<file path="src/rtl/lsu_byte_serial.sv">
// lsu_byte_serial: byte-serial RISC-V load/store initiator between execute stage and a byte-array data memory
//
// Each accepted load/store is issued as 1, 2 or 4 single-byte memory cycles.
// This makes misaligned accesses legal and independent of memory lane packing.
// One response pulse follows the last byte.
// Illegal funct3 and out-of-range accesses are rejected without touching memory.
//
// Optional feature: define LSU_MISALIGN_TRAP_EN to reject misaligned H/HU/SH and W/SW accesses.
//
// Ports:
//   clk, rst                 clock, synchronous active-high reset
//   req_valid/req_ready      request handshake (ready only in IDLE with rst low)
//   req_we, req_funct3       store flag, RV32I width/sign code
//   req_addr, req_wdata      byte address, store data (low bytes used)
//   resp_valid               one-cycle response pulse
//   resp_err                 access rejected
//   resp_rdata               extended load result (0 for stores and errors)
//   dm_rd_ctrl, dm_wr_ctrl   memory byte read / byte write strobes
//   dm_addr, dm_din          memory byte address and store byte
//   dm_dout                  combinational memory read data, [7:0] used
module lsu_byte_serial #(
    parameter int ADDR_W    = 32,
    parameter int MEM_BYTES = 16384
) (
    input  logic              clk,
    input  logic              rst,
    input  logic              req_valid,
    output logic              req_ready,
    input  logic              req_we,
    input  logic [2:0]        req_funct3,
    input  logic [ADDR_W-1:0] req_addr,
    input  logic [31:0]       req_wdata,
    output logic              resp_valid,
    output logic              resp_err,
    output logic [31:0]       resp_rdata,
    output logic [2:0]        dm_rd_ctrl,
    output logic [1:0]        dm_wr_ctrl,
    output logic [ADDR_W-1:0] dm_addr,
    output logic [31:0]       dm_din,
    input  logic [31:0]       dm_dout
);
    typedef enum logic [1:0] {IDLE, ACCESS, RESP} state_t;

    state_t            state_q, state_d;
    logic              we_q, err_q;
    logic [2:0]        f3_q, n_q;
    logic [1:0]        i_q;
    logic [ADDR_W-1:0] addr_q;
    logic [31:0]       wdata_q, rdata_q;

    logic              accept, reject, illegal, oob, misalign, last_byte;
    logic [2:0]        n_req;
    logic [ADDR_W:0]   last_addr;
    logic              unused_dout;

    assign unused_dout = ^dm_dout[31:8];

    assign n_req = req_funct3[1:0] == 2'b00 ? 3'd1 : req_funct3[1:0] == 2'b01 ? 3'd2 : 3'd4;
    assign illegal = req_funct3 == 3'b011 || req_funct3[2:1] == 2'b11 || (req_we && req_funct3[2]);
    // One extra bit so an access near the top of the address space cannot wrap into range.
    assign last_addr = {1'b0, req_addr} + (ADDR_W+1)'(n_req) - (ADDR_W+1)'(1);
    assign oob = last_addr >= (ADDR_W+1)'(MEM_BYTES);
`ifdef LSU_MISALIGN_TRAP_EN
    assign misalign = (req_funct3[1:0] == 2'b01 && req_addr[0]) ||
                      (req_funct3[1:0] == 2'b10 && req_addr[1:0] != 2'b00);
`else
    assign misalign = 1'b0;
`endif
    assign reject    = illegal || oob || misalign;
    assign accept    = req_valid && req_ready;
    assign last_byte = {1'b0, i_q} == n_q - 3'd1;

    always_ff @(posedge clk) begin
        if (rst) state_q <= IDLE;
        else     state_q <= state_d;
    end

    always_ff @(posedge clk) begin
        if (rst) begin
            we_q    <= 1'b0;
            err_q   <= 1'b0;
            f3_q    <= '0;
            n_q     <= '0;
            i_q     <= '0;
            addr_q  <= '0;
            wdata_q <= '0;
            rdata_q <= '0;
        end else if (accept) begin
            we_q    <= req_we;
            err_q   <= reject;
            f3_q    <= req_funct3;
            n_q     <= n_req;
            i_q     <= '0;
            addr_q  <= req_addr;
            wdata_q <= req_wdata;
            rdata_q <= '0;
        end else if (state_q == ACCESS) begin
            i_q <= i_q + 2'd1;
            if (!we_q) rdata_q[{i_q, 3'b000} +: 8] <= dm_dout[7:0];
        end
    end

    always_comb begin
        state_d = state_q;
        case (state_q)
            IDLE:    state_d = accept ? (reject ? RESP : ACCESS) : IDLE;
            ACCESS:  state_d = last_byte ? RESP : ACCESS;
            RESP:    state_d = IDLE;
            default: state_d = IDLE;
        endcase
    end

    // Every output is forced quiet while rst is high, whatever the state register holds.
    always_comb begin
        req_ready  = !rst && state_q == IDLE;
        resp_valid = !rst && state_q == RESP;
        resp_err   = resp_valid && err_q;
        resp_rdata = '0;
        if (resp_valid && !err_q && !we_q)
            resp_rdata = f3_q == 3'b000 ? {{24{rdata_q[7]}}, rdata_q[7:0]} :
                         f3_q == 3'b001 ? {{16{rdata_q[15]}}, rdata_q[15:0]} :
                         f3_q == 3'b100 ? {24'b0, rdata_q[7:0]} :
                         f3_q == 3'b101 ? {16'b0, rdata_q[15:0]} : rdata_q;
        dm_rd_ctrl = (!rst && state_q == ACCESS && !we_q) ? 3'b010 : 3'b000;
        dm_wr_ctrl = (!rst && state_q == ACCESS && we_q) ? 2'b01 : 2'b00;
        dm_addr    = (!rst && state_q == ACCESS) ? addr_q + ADDR_W'(i_q) : '0;
        dm_din     = (dm_wr_ctrl == 2'b01) ? {24'b0, wdata_q[{i_q, 3'b000} +: 8]} : '0;
    end
endmodule
</file>
<file path="config.mk">
export PLATFORM = ihp-sg13g2
export DESIGN_NAME = lsu_byte_serial
export DESIGN_NICKNAME = d
export VERILOG_FILES = /design/src/rtl/lsu_byte_serial.sv
export SDC_FILE = /design/constraint.sdc
export NUM_CORES = 1
export LEC_CHECK = 0
export ABC_AREA = 1
export BUFFER_PORTS_ARGS = -buffer_cell sg13g2_buf_4
export CORE_UTILIZATION = 28
export CTS_CLUSTER_SIZE = 5
export DETAILED_ROUTE_END_ITERATION = 16
export GPL_TIMING_DRIVEN = 0
export PLACE_DENSITY_LB_ADDON = 0.12
export SLEW_MARGIN = 25
export SYNTH_ARGS = -nofsm -noshare
export SYNTH_HDL_FRONTEND = slang
export SYNTH_SLANG_ARGS = --single-unit
</file>
<file path="constraint.sdc">
create_clock -name clk -period 3.34 [get_ports clk]
set_input_delay 0.668 -clock clk [delete_from_list [all_inputs] [get_ports clk]]
set_output_delay 0.668 -clock clk [all_outputs]
set_load 0.01 [all_outputs]
</file>
==> results of run 1 <==
==> cell usage after synthesis <==
master,number,area share [%]
nor2_2,4,0.34
tiehi,1,0.057
nand2_2,4,0.34
nand3_1,21,1.5
nand2_1,150,8.6
a22oi_1,18,1.5
buf_1,74,4.2
a21oi_1,139,9.9
nand4_1,2,0.17
inv_1,160,6.8
and3_1,3,0.30
or2_1,2,0.14
nor2b_1,7,0.50
nor3_2,3,0.39
buf_8,2,0.37
xor2_1,19,2.2
nor2_1,87,5.0
and2_1,1,0.071
nand2b_1,4,0.29
inv_2,1,0.057
nand3b_1,2,0.20
o21ai_1,145,10
dfrbpq_1,107,41
tielo,1,0.057
xnor2_1,15,1.7
nor3_1,52,3.7
==> cell type report <==
| cell class | instances | area, um^2 | area share [%] |
|---|---|---|---|
| tie cells | 134 | 973 | 5.53 |
| flip-flops and latches | 107 | 5240 | 29.8 |
| clock inverters | 5 | 27.2 | 0.155 |
| repair buffers | 257 | 3030 | 17.2 |
| multi-input cells | 678 | 6100 | 34.7 |
| clock buffers | 17 | 749 | 4.26 |
| plain buffers | 76 | 584 | 3.32 |
| inverters | 161 | 884 | 5.02 |
==> per-stage QoR <==
| step | power [mW] | util, % | TNS [ns] | instance area [um^2] |
|---|---|---|---|---|
| 2_1_floorplan | 2.03 | - | 0 | 13700 |
| 3_3_place_gp | 2.16 | 35.3 | 0 | 15900 |
| 3_5_place_dp | 2.18 | 36.1 | 0 | 16200 |
| 4_1_cts | 3.31 | 38.7 | 0 | 17400 |
| 5_1_grt | 3.41 | 39.1 | -1.56 | 17600 |
| 6_report | 3.30 | 39.1 | 0 | 17600 |
==> report_power, final <==
part           total (mW)  switching, mW  internal [mW]
registers            1.83         0.0227           1.80
clock network        1.12          0.400          0.723
logic               0.347          0.211          0.136
==> final timing paths <==
check	start	end	slack, ns	cells after the start
setup / recovery	i_q[1]	dm_addr[31]	0.09	23
hold / removal	rdata_q[8]	rdata_q[8]	0.29	2
setup reg to reg	state_q[1]	rdata_q[25]	1.62	10
hold reg to reg	rdata_q[8]	rdata_q[8]	0.29	2
==> sequential cells by signal, summed over array words and instances (netlist names) <==
register,flops
addr_q,32
err_q,1
f3_q,3
i_q,2
n_q,2
rdata_q,32
state_q,2
wdata_q,32
we_q,1
==> routing by layer <==
layer / up-vias / share of wire, %
Metal1: 4068 / -
Metal2: 3264 / 57
Metal3: 102 / 41
Metal4: 2 / 2.3
Metal5: - / 0.0028
==> worst max-delay path: stages (launching register included) <==
cell and delay, ns:
dfrbpq_2 0.19, buf_8 0.07, xor2_1 0.13, nand2_2 0.07, o21ai_1 0.07, nand2_2 0.09
nor2_2 0.08, nand2_2 0.08, nor3_2 0.09, buf_2 0.10, nand3_1 0.11, nor2_2 0.09
nand2_2 0.06, nor2_2 0.07, nand3_1 0.12, nor3_2 0.13, nand3_1 0.10, buf_4 0.10
nor3_2 0.17, buf_2 0.13, nand3_1 0.07, nand2_1 0.06, nor2_2 0.03, buf_4 0.08
==> cells by family after synthesis <==
kind of cell,Yosys count
xor gates and xnor gates,34
DFF,107
buffers and inverters,237
AOI/OAI and AO/OA,302
and+or+nand+nor,342
other,2
==> timing repair <==
item,in CTS,in global routing
pin swaps,9,17
setup buffers,56,13
gates resized for setup,3,30
setup endpoints to repair,11,19
==> flow_summary.json, run 1 <==
{
  "wl_metal2_mm": 20.5,
  "synthCells": 1024,
  "crit_path_end_kind": "output pin",
  "num_rows": 56,
  "final_common_cell": "buf_1",
  "worst_pin_slew_ns": 0.472,
  "hpwl_mm": 29.9,
  "period_needed_ns": 3.25,
  "grt_use_metal2_pct": 20.3,
  "nWellTaps": 0,
  "grt-busiest-layer": "Metal2",
  "grt_util_metal4_pct": 0.141,
  "synth-seq-area-share_pct": 41.2,
  "fillCellCount": 3027,
  "vias_per_cell": 5.18,
  "layout_common_cells": "169 x buf_1, 162 x inv_1, 154 x buf_4, 149 x nand2_1, 145 x o21ai_1",
  "drv_fanout": 1,
  "synthSimpleGateAreaFrac_pct": 21.5,
  "postCtsHoldBufs": 0,
  "initial_utilization_pct": 28.2,
  "nets": 1535,
  "skew_ns": 0.0123,
  "synth-compound-area-share_pct": 21.8,
  "wl_metal4_um": 834,
  "synth.avg_cell_area_um2": 12.4,
  "grt-ovfl-total": 0,
  "crit_type": "reg -> out",
  "finalHoldViolCount": 0,
  "htreeDepth": 4,
  "ys_warn_count": 1,
  "cts.clk_slew.worst_paths_ns": 0.03,
  "drt_iter0_drc": 396,
  "slew_headroom_pct": 81.2,
  "layout_setup_ws_ns": 0.0882,
  "powerDensity_nw_per_um2": 188,
  "muxShareOfSynthArea_pct": 0,
  "io_pins": 207,
  "die_w_um": 248,
  "grt_max_degree": 17,
  "grt_pass1_wl_mm": 53.9,
  "gp_congestion": 0.494,
  "peakVddDrop_mv": 4.69,
  "status": "finished with violations",
  "cts_sinks": 107,
  "use_metal3_pct": 11.7,
  "vias": 7436,
  "dieArea_um2": 61600,
  "slew_viol_final": 0,
  "pre_cts_slack_ns": 0.0947,
  "area_growth_pct": 38.3,
  "drt-total-wl_mm": 36.3,
  "yosysUniqueCellTypes": 26,
  "netlist_area_um2": 12700,
  "clock_latency_ns": 0.31,
  "drtPass1Iterations": 4,
  "drv_cap": 0,
  "cts_root_buf": "buf_8",
  "io_buffer_count": 153,
  "wl_per_cell_um": 25.3,
  "grt_setup_unrepaired": "true",
  "stdcell_count": 1435,
  "synth-xor-area-share_pct": 3.88,
  "track_usage_pct": 7.80,
  "dpl.cell_count": 1355,
  "core_area_um2": 45000,
  "violations": "max-fanout violations",
  "clock.fmax_ghz": 0.308,
  "dr_wl_metal3_mm": 14.9,
  "drive_gt1_share_pct": 15.1,
  "synth_comb_area_leader": "compound AO/OA/AOI/OAI gates",
  "worst_ep_required_time_ns": 2.67,
  "cp_max_fo": 6,
  "setup-violations-final": 0,
  "antenna_cells": 0,
  "hold_class": "reg -> reg",
  "ys_ff_latch": 107,
  "antenna_found_initial": 0,
  "power_leakage_nw": 1780,
  "antenna_left": 0,
  "cts_buffers": 17,
  "cts_tree": "built",
  "die_h_um": 248,
  "post-route-drc-count": 0,
  "grt_pass1_vias": 7661,
  "arrival_ns": 2.58,
  "clockBufferDepth": 2,
  "whs_ns": 0.285,
  "timing.final.crit_share_pct": 97.4,
  "cp-start-kind": "flip-flop"
}
No activity file was read; power rests on OpenSTA's default activity.
==> inputs of run 2 (changes only) <==
==> constraint.sdc (replaced) <==
create_clock -name clk -period 3.86 [get_ports clk]
set_input_delay 0.772 -clock clk [delete_from_list [all_inputs] [get_ports clk]]
set_output_delay 0.772 -clock clk [all_outputs]
set_load 0.01 [all_outputs]
==> run 2 against run 1 <==
  * Register-to-register slack improved by 0.52 ns
  * Wire length is 3.1% lower
  * Non-clock buffer count fell by 53
  * Critical path type unchanged
  * Critical path depth decreased by 2
  * Clock power decreased by 13%
  * Worst setup slack improved by 0.20 ns
  * Core utilization down 1.1 points
  * The flow still finishes with violations (max-fanout violations)
  * Sequential share of layout area increased by 0.89 points
  * Final cell count shrank 3.7%
==> flow_summary.json, run 2 (synthesis gave the netlist of run 1 again) <==
{
  "cts.clk_slew.worst_paths_ns": 0.03,
  "cp_max_fo": 8,
  "period_needed_ns": 3.57,
  "slew_headroom_pct": 81.1,
  "setup-violations-final": 0,
  "clockBufferDepth": 2,
  "layout_common_cells": "165 x inv_1, 155 x buf_4, 150 x nand2_1, 145 x o21ai_1, 139 x a21oi_1",
  "hold_start": "wdata_q[6]",
  "drt_iter0_drc": 376,
  "peakVddDrop_mv": 4.09,
  "path_buf_inv": 4,
  "grt-ovfl-total": 0,
  "drt-total-wl_mm": 35.1,
  "fin_tns_setup_ns": 0,
  "crit_path_start": "i_q[1]",
  "arrival_ns": 2.80,
  "io_pins": 207,
  "cp_slowest_cell": "dfrbpq_1",
  "io_buffer_count": 153,
  "cts_root_buf": "buf_8",
  "cts_tree": "built",
  "grt_pass1_vias": 7429,
  "wl_metal4_um": 583,
  "p_comb_share_pct": 10.2,
  "cts_buffers": 17,
  "die_w_um": 248,
  "track_usage_pct": 7.58,
  "skew_ns": 0.00907,
  "cp_common_cell": "nand2_2",
  "status": "finished with violations",
  "worst_pin_slew_ns": 0.473,
  "p_clk_share_pct": 34.2,
  "switching_share_pct": 19.0,
  "vias": 7143,
  "cp_slowest_stage_delay_ns": 0.19,
  "slew_viol_final": 0,
  "finalHoldViolCount": 0,
  "antenna_cells": 0,
  "wl_metal2_mm": 19.9,
  "dieArea_um2": 61600,
  "post-route-drc-count": 0,
  "timing.rr.start": "state_q[1]",
  "drive_gt1_share_pct": 13.6,
  "critPathTopFamily": "simple AND/OR/NAND/NOR gates",
  "hpwl_mm": 29.9,
  "final_common_cell": "inv_1",
  "worst_ep_required_time_ns": 3.09,
  "wl_per_cell_um": 25.4,
  "dpl_cell_area_um2": 16200,
  "p_sw_mw": 0.541,
  "die_h_um": 248,
  "powerDensity_nw_per_um2": 166,
  "clock_latency_ns": 0.31,
  "clock.fmax_ghz": 0.280,
  "num_rows": 56,
  "grt_pass1_wl_mm": 52.3,
  "drv_cap": 0,
  "violations": "max-fanout violations",
  "grt_max_degree": 17,
  "dr_wl_metal3_mm": 14.7,
  "nets": 1482,
  "nWellTaps": 0,
  "vias_per_cell": 5.17,
  "fin_total_pwr_mw": 2.84,
  "crit_path_end_kind": "output pin",
  "timing.final.crit_share_pct": 92.5,
  "gp_congestion": 0.494,
  "p_int_mw": 2.30,
  "core_area_um2": 45000,
  "ff_latch_area_um2": 5240,
  "whs_ns": 0.286,
  "drtPass1Iterations": 4,
  "fillCellCount": 3055,
  "area_growth_pct": 34.2,
  "power_frac_seq_pct": 55.6,
  "final_cell_area_um2": 17100,
  "hold_class": "reg -> reg",
  "grt_setup_unrepaired": "false",
  "cp-start-kind": "flip-flop",
  "power_leakage_nw": 1810,
  "initial_utilization_pct": 28.2,
  "antenna_left": 0,
  "drv_fanout": 1,
  "multiInputGateArea_um2": 6010,
  "crit_chain": "buf_8 > xor2_1 > nand2_2 > o21ai_1 > nand2_2 > nor2_2 > nand2_2 > nor3_2 > nand3_1 > nor2_2 > nand2_2 > nor2_2 > nand3_1 > buf_4 > nor3_2 > nand3_1 > buf_4 > nor2_1 > a21oi_1 > nor3_1 > buf_4",
  "reg_top3": "addr_q x32, rdata_q x32, wdata_q x32",
  "crit_type": "reg -> out",
  "htreeDepth": 4,
  "cts_sinks": 107,
  "antenna_found_initial": 0,
  "top_layer": "Metal4"
}
-- run 2: routing by layer --
| layer | vias to the layer above | track usage (%) |
|---|---|---|
| Metal5 | - | 0 |
| Metal4 | 0 | 0 |
| Metal3 | 72 | 11.6 |
| Metal2 | 3110 | 19.6 |
| Metal1 | 3961 | - |
-- run 2: power groups by stage --
stage	combinational [mW]	clock, mW	sequential [mW]
final	0.290	0.970	1.58
after global routing	0.331	1.03	1.58
after CTS	0.290	0.989	1.58
after detailed placement	0.289	0	1.59
after global placement	0.278	0	1.59
after floorplan	0.170	0	1.59
-- run 2: timing repair --
| item | 4_1_cts | 5_1_grt |
|---|---|---|
| resized for setup | 0 | 2 |
| hold buffers | 0 | 0 |
| endpoints found under the setup margin | 0 | 10 |
| setup buffers | 0 | 5 |
-- run 2: worst register-to-register path: cells and delay by family (launching register included) --
family	cells	stage delay, ns
AND/OR/NAND/NOR	4	0.60
buffers and inverters	4	0.60
AO/OA/AOI/OAI	2	0.20
flip-flops	1	0.19
-- run 2: layout make-up --
cell class / count / area share [%]
multi-input cells: 678 / 35.2
flip-flops and latches: 107 / 30.7
repair buffers: 204 / 15.3
tie cells: 134 / 5.70
inverters: 161 / 5.14
clock buffers: 17 / 4.39
plain buffers: 76 / 3.42
clock inverters: 5 / 0.159
-- run 2: worst paths after layout --
check	end	slack, ns	cells past startpoint
setup / recovery	dm_addr[26]	0.29	21
hold reg to reg	wdata_q[6]	0.29	2
hold / removal	wdata_q[6]	0.29	2
setup reg to reg	rdata_q[24]	2.14	10
-- run 2: stage by stage --
stage          cells  worst slack [ns]  utilization [%]
2_1_floorplan   1156              1.06                -
3_3_place_gp    1309             0.527             35.3
3_5_place_dp    1355             0.511             36.1
4_1_cts         1377             0.175             37.8
5_1_grt         1382           0.00478             37.9
6_report        1382             0.289             37.9
==> inputs of run 3 (changes only) <==
--- a/config.mk
+++ b/config.mk
@@ -6,8 +6,9 @@
 export NUM_CORES = 1
 export LEC_CHECK = 0
 export ABC_AREA = 1
-export BUFFER_PORTS_ARGS = -buffer_cell sg13g2_buf_4
+export BUFFER_PORTS_ARGS = -buffer_cell sg13g2_buf_2
 export CORE_UTILIZATION = 28
+export CTS_BUF_LIST = sg13g2_buf_2 sg13g2_buf_4 sg13g2_buf_8
 export CTS_CLUSTER_SIZE = 5
 export DETAILED_ROUTE_END_ITERATION = 16
 export GPL_TIMING_DRIVEN = 0
==> run 3 against run 2 <==
  * The flow still finishes with violations (max-fanout violations)
  * Worst hold slack got worse by 0.00078 ns
  * Global-route usage decreased by 0.055 points
  * Total power decreased by 13%
  * Sequential share of layout area increased by 2.4 points
  * Critical endpoint unchanged
  * Highest routed layer is now Metal5
==> flow_summary.json, run 3 (synthesis gave the netlist of run 1 again) <==
{
  "status": "finished with violations",
  "violations": "max-fanout violations",
  "gp_congestion": 0.497,
  "cp-start-kind": "flip-flop",
  "powerDensity_nw_per_um2": 156,
  "grt_pass1_vias": 7396,
  "multiInputGateArea_um2": 6000,
  "nets": 1479,
  "arrival_ns": 2.76,
  "layout_common_cells": "165 x inv_1, 153 x buf_2, 150 x nand2_1, 145 x o21ai_1, 139 x a21oi_1",
  "antenna_found_initial": 0,
  "fillCellCount": 3188,
  "drt-total-wl_mm": 35.4,
  "vias_per_cell": 5.23,
  "final_cell_area_um2": 15900,
  "antenna_left": 0,
  "grt_setup_unrepaired": "false",
  "drt_iter0_drc": 328,
  "fin_util_pct": 35.2,
  "slew_viol_final": 0,
  "cts_root_buf": "buf_8",
  "nWellTaps": 0,
  "postCtsHoldBufs": 0,
  "power_leakage_nw": 1840,
  "crit_type": "reg -> out",
  "cts_tree": "built",
  "skew_ns": 0.00302,
  "grt-ovfl-total": 0,
  "final_common_cell": "inv_1",
  "fin_tns_setup_ns": 0,
  "clock_latency_ns": 0.24,
  "dieArea_um2": 61600,
  "die_w_um": 248,
  "hpwl_mm": 29.9,
  "drive_gt1_share_pct": 13.4,
  "dpl_cell_area_um2": 15400,
  "core_area_um2": 45000,
  "io_buffer_count": 153,
  "area_growth_pct": 24.7,
  "drtPass1Iterations": 4,
  "grt_pass1_wl_mm": 52.0,
  "initial_utilization_pct": 28.2,
  "track_usage_pct": 7.52,
  "post-route-drc-count": 0,
  "reg_top3": "addr_q x32, rdata_q x32, wdata_q x32",
  "cts.clk_slew.worst_paths_ns": 0.03,
  "die_h_um": 248,
  "hold_class": "reg -> reg",
  "num_rows": 56,
  "timing.final.crit_share_pct": 91.5,
  "cp_max_fo": 8,
  "drv_fanout": 1,
  "clock.fmax_ghz": 0.283,
  "antenna_cells": 0,
  "cts-resized-gates": 0,
  "peakVddDrop_mv": 4.28,
  "grt_max_degree": 17,
  "slew_headroom_pct": 82.0,
  "worst_pin_slew_ns": 0.452,
  "setup-violations-final": 0,
  "period_needed_ns": 3.53,
  "wl_per_cell_um": 25.7,
  "worst_ep_required_time_ns": 3.09,
  "htreeDepth": 4,
  "finalHoldViolCount": 0,
  "clockBufferDepth": 2,
  "drv_cap": 0,
  "cts_sinks": 107,
  "vias": 7206,
  "crit_path_end_kind": "output pin",
  "ff_latch_area_um2": 5240,
  "cts_buffers": 17,
  "io_pins": 207
}
## run 3: cell count changes in the layout (fill, tap and decap cells not counted)
cell,before,now
buf_2,0,153
nor3_2,5,3
buf_16,16,0
buf_1,123,121
buf_4,155,0
nor3_1,50,52
buf_8,3,20
## run 3: final cells by class
| class | instances | area share [%] |
|---|---|---|
| inverters | 161 | 5.54 |
| flip-flops and latches | 107 | 33.1 |
| repair buffers | 201 | 11.1 |
| clock buffers | 17 | 2.53 |
| clock inverters | 5 | 0.172 |
| plain buffers | 76 | 3.69 |
| multi-input cells | 678 | 37.8 |
| tie cells | 134 | 6.13 |
## run 3: per-layer routing
metal	global-route usage, %	routed length [um]	up-vias
Metal3	11.5	14800	93
Metal2	19.4	20000	3156
Metal1	-	-	3955
Metal5	0	7	-
Metal4	0	603	2
## run 3: what timing repair did
action,4_1_cts,5_1_grt
endpoints found under the setup margin,0,7
setup buffers,0,2
hold endpoints to repair,0,0
## run 3: metrics by stage
stage          std cells  hold slack, ns  setup slack [ns]  power [mW]
6_report            1379           0.286             0.330        2.47
5_1_grt             1379           0.303            0.0115        2.57
4_1_cts             1377           0.291             0.237        2.49
3_5_place_dp        1355           0.281             0.529        1.87
3_3_place_gp        1309           0.277             0.552        1.85
2_1_floorplan       1156           0.266              1.06        1.76
## run 3: critical path, cell delays in order (launching register included)
cell      delay, ns
dfrbpq_1       0.19
buf_8          0.09
xor2_1         0.14
nand2_2        0.07
o21ai_1        0.07
nand2_2        0.08
nor2_2         0.09
nand2_2        0.09
nor3_2         0.15
nand3_1        0.14
nor2_2         0.11
nand2_2        0.07
nor2_2         0.09
nand3_1        0.14
nor3_2         0.15
nand3_1        0.24
nor2_1         0.21
a21oi_1        0.10
nor3_1         0.15
buf_2          0.13
## run 3: path summary, 6_finish.rpt
kind / startpoint / to / slack [ns] / depth (start not counted)
hold / removal: rdata_q[9] / rdata_q[9] / 0.29 / 2
hold reg to reg: rdata_q[9] / rdata_q[9] / 0.29 / 2
setup reg to reg: state_q[1] / wdata_q[27] / 2.14 / 10
setup / recovery: i_q[1] / dm_addr[26] / 0.33 / 19
## run 3: power by group
part | total (mW) | internal [mW] | switching, mW
combinational | 0.275 | 0.0943 | 0.180
clock | 0.617 | 0.326 | 0.290
sequential | 1.58 | 1.56 | 0.0189
total | 2.47 | 1.98 | 0.489
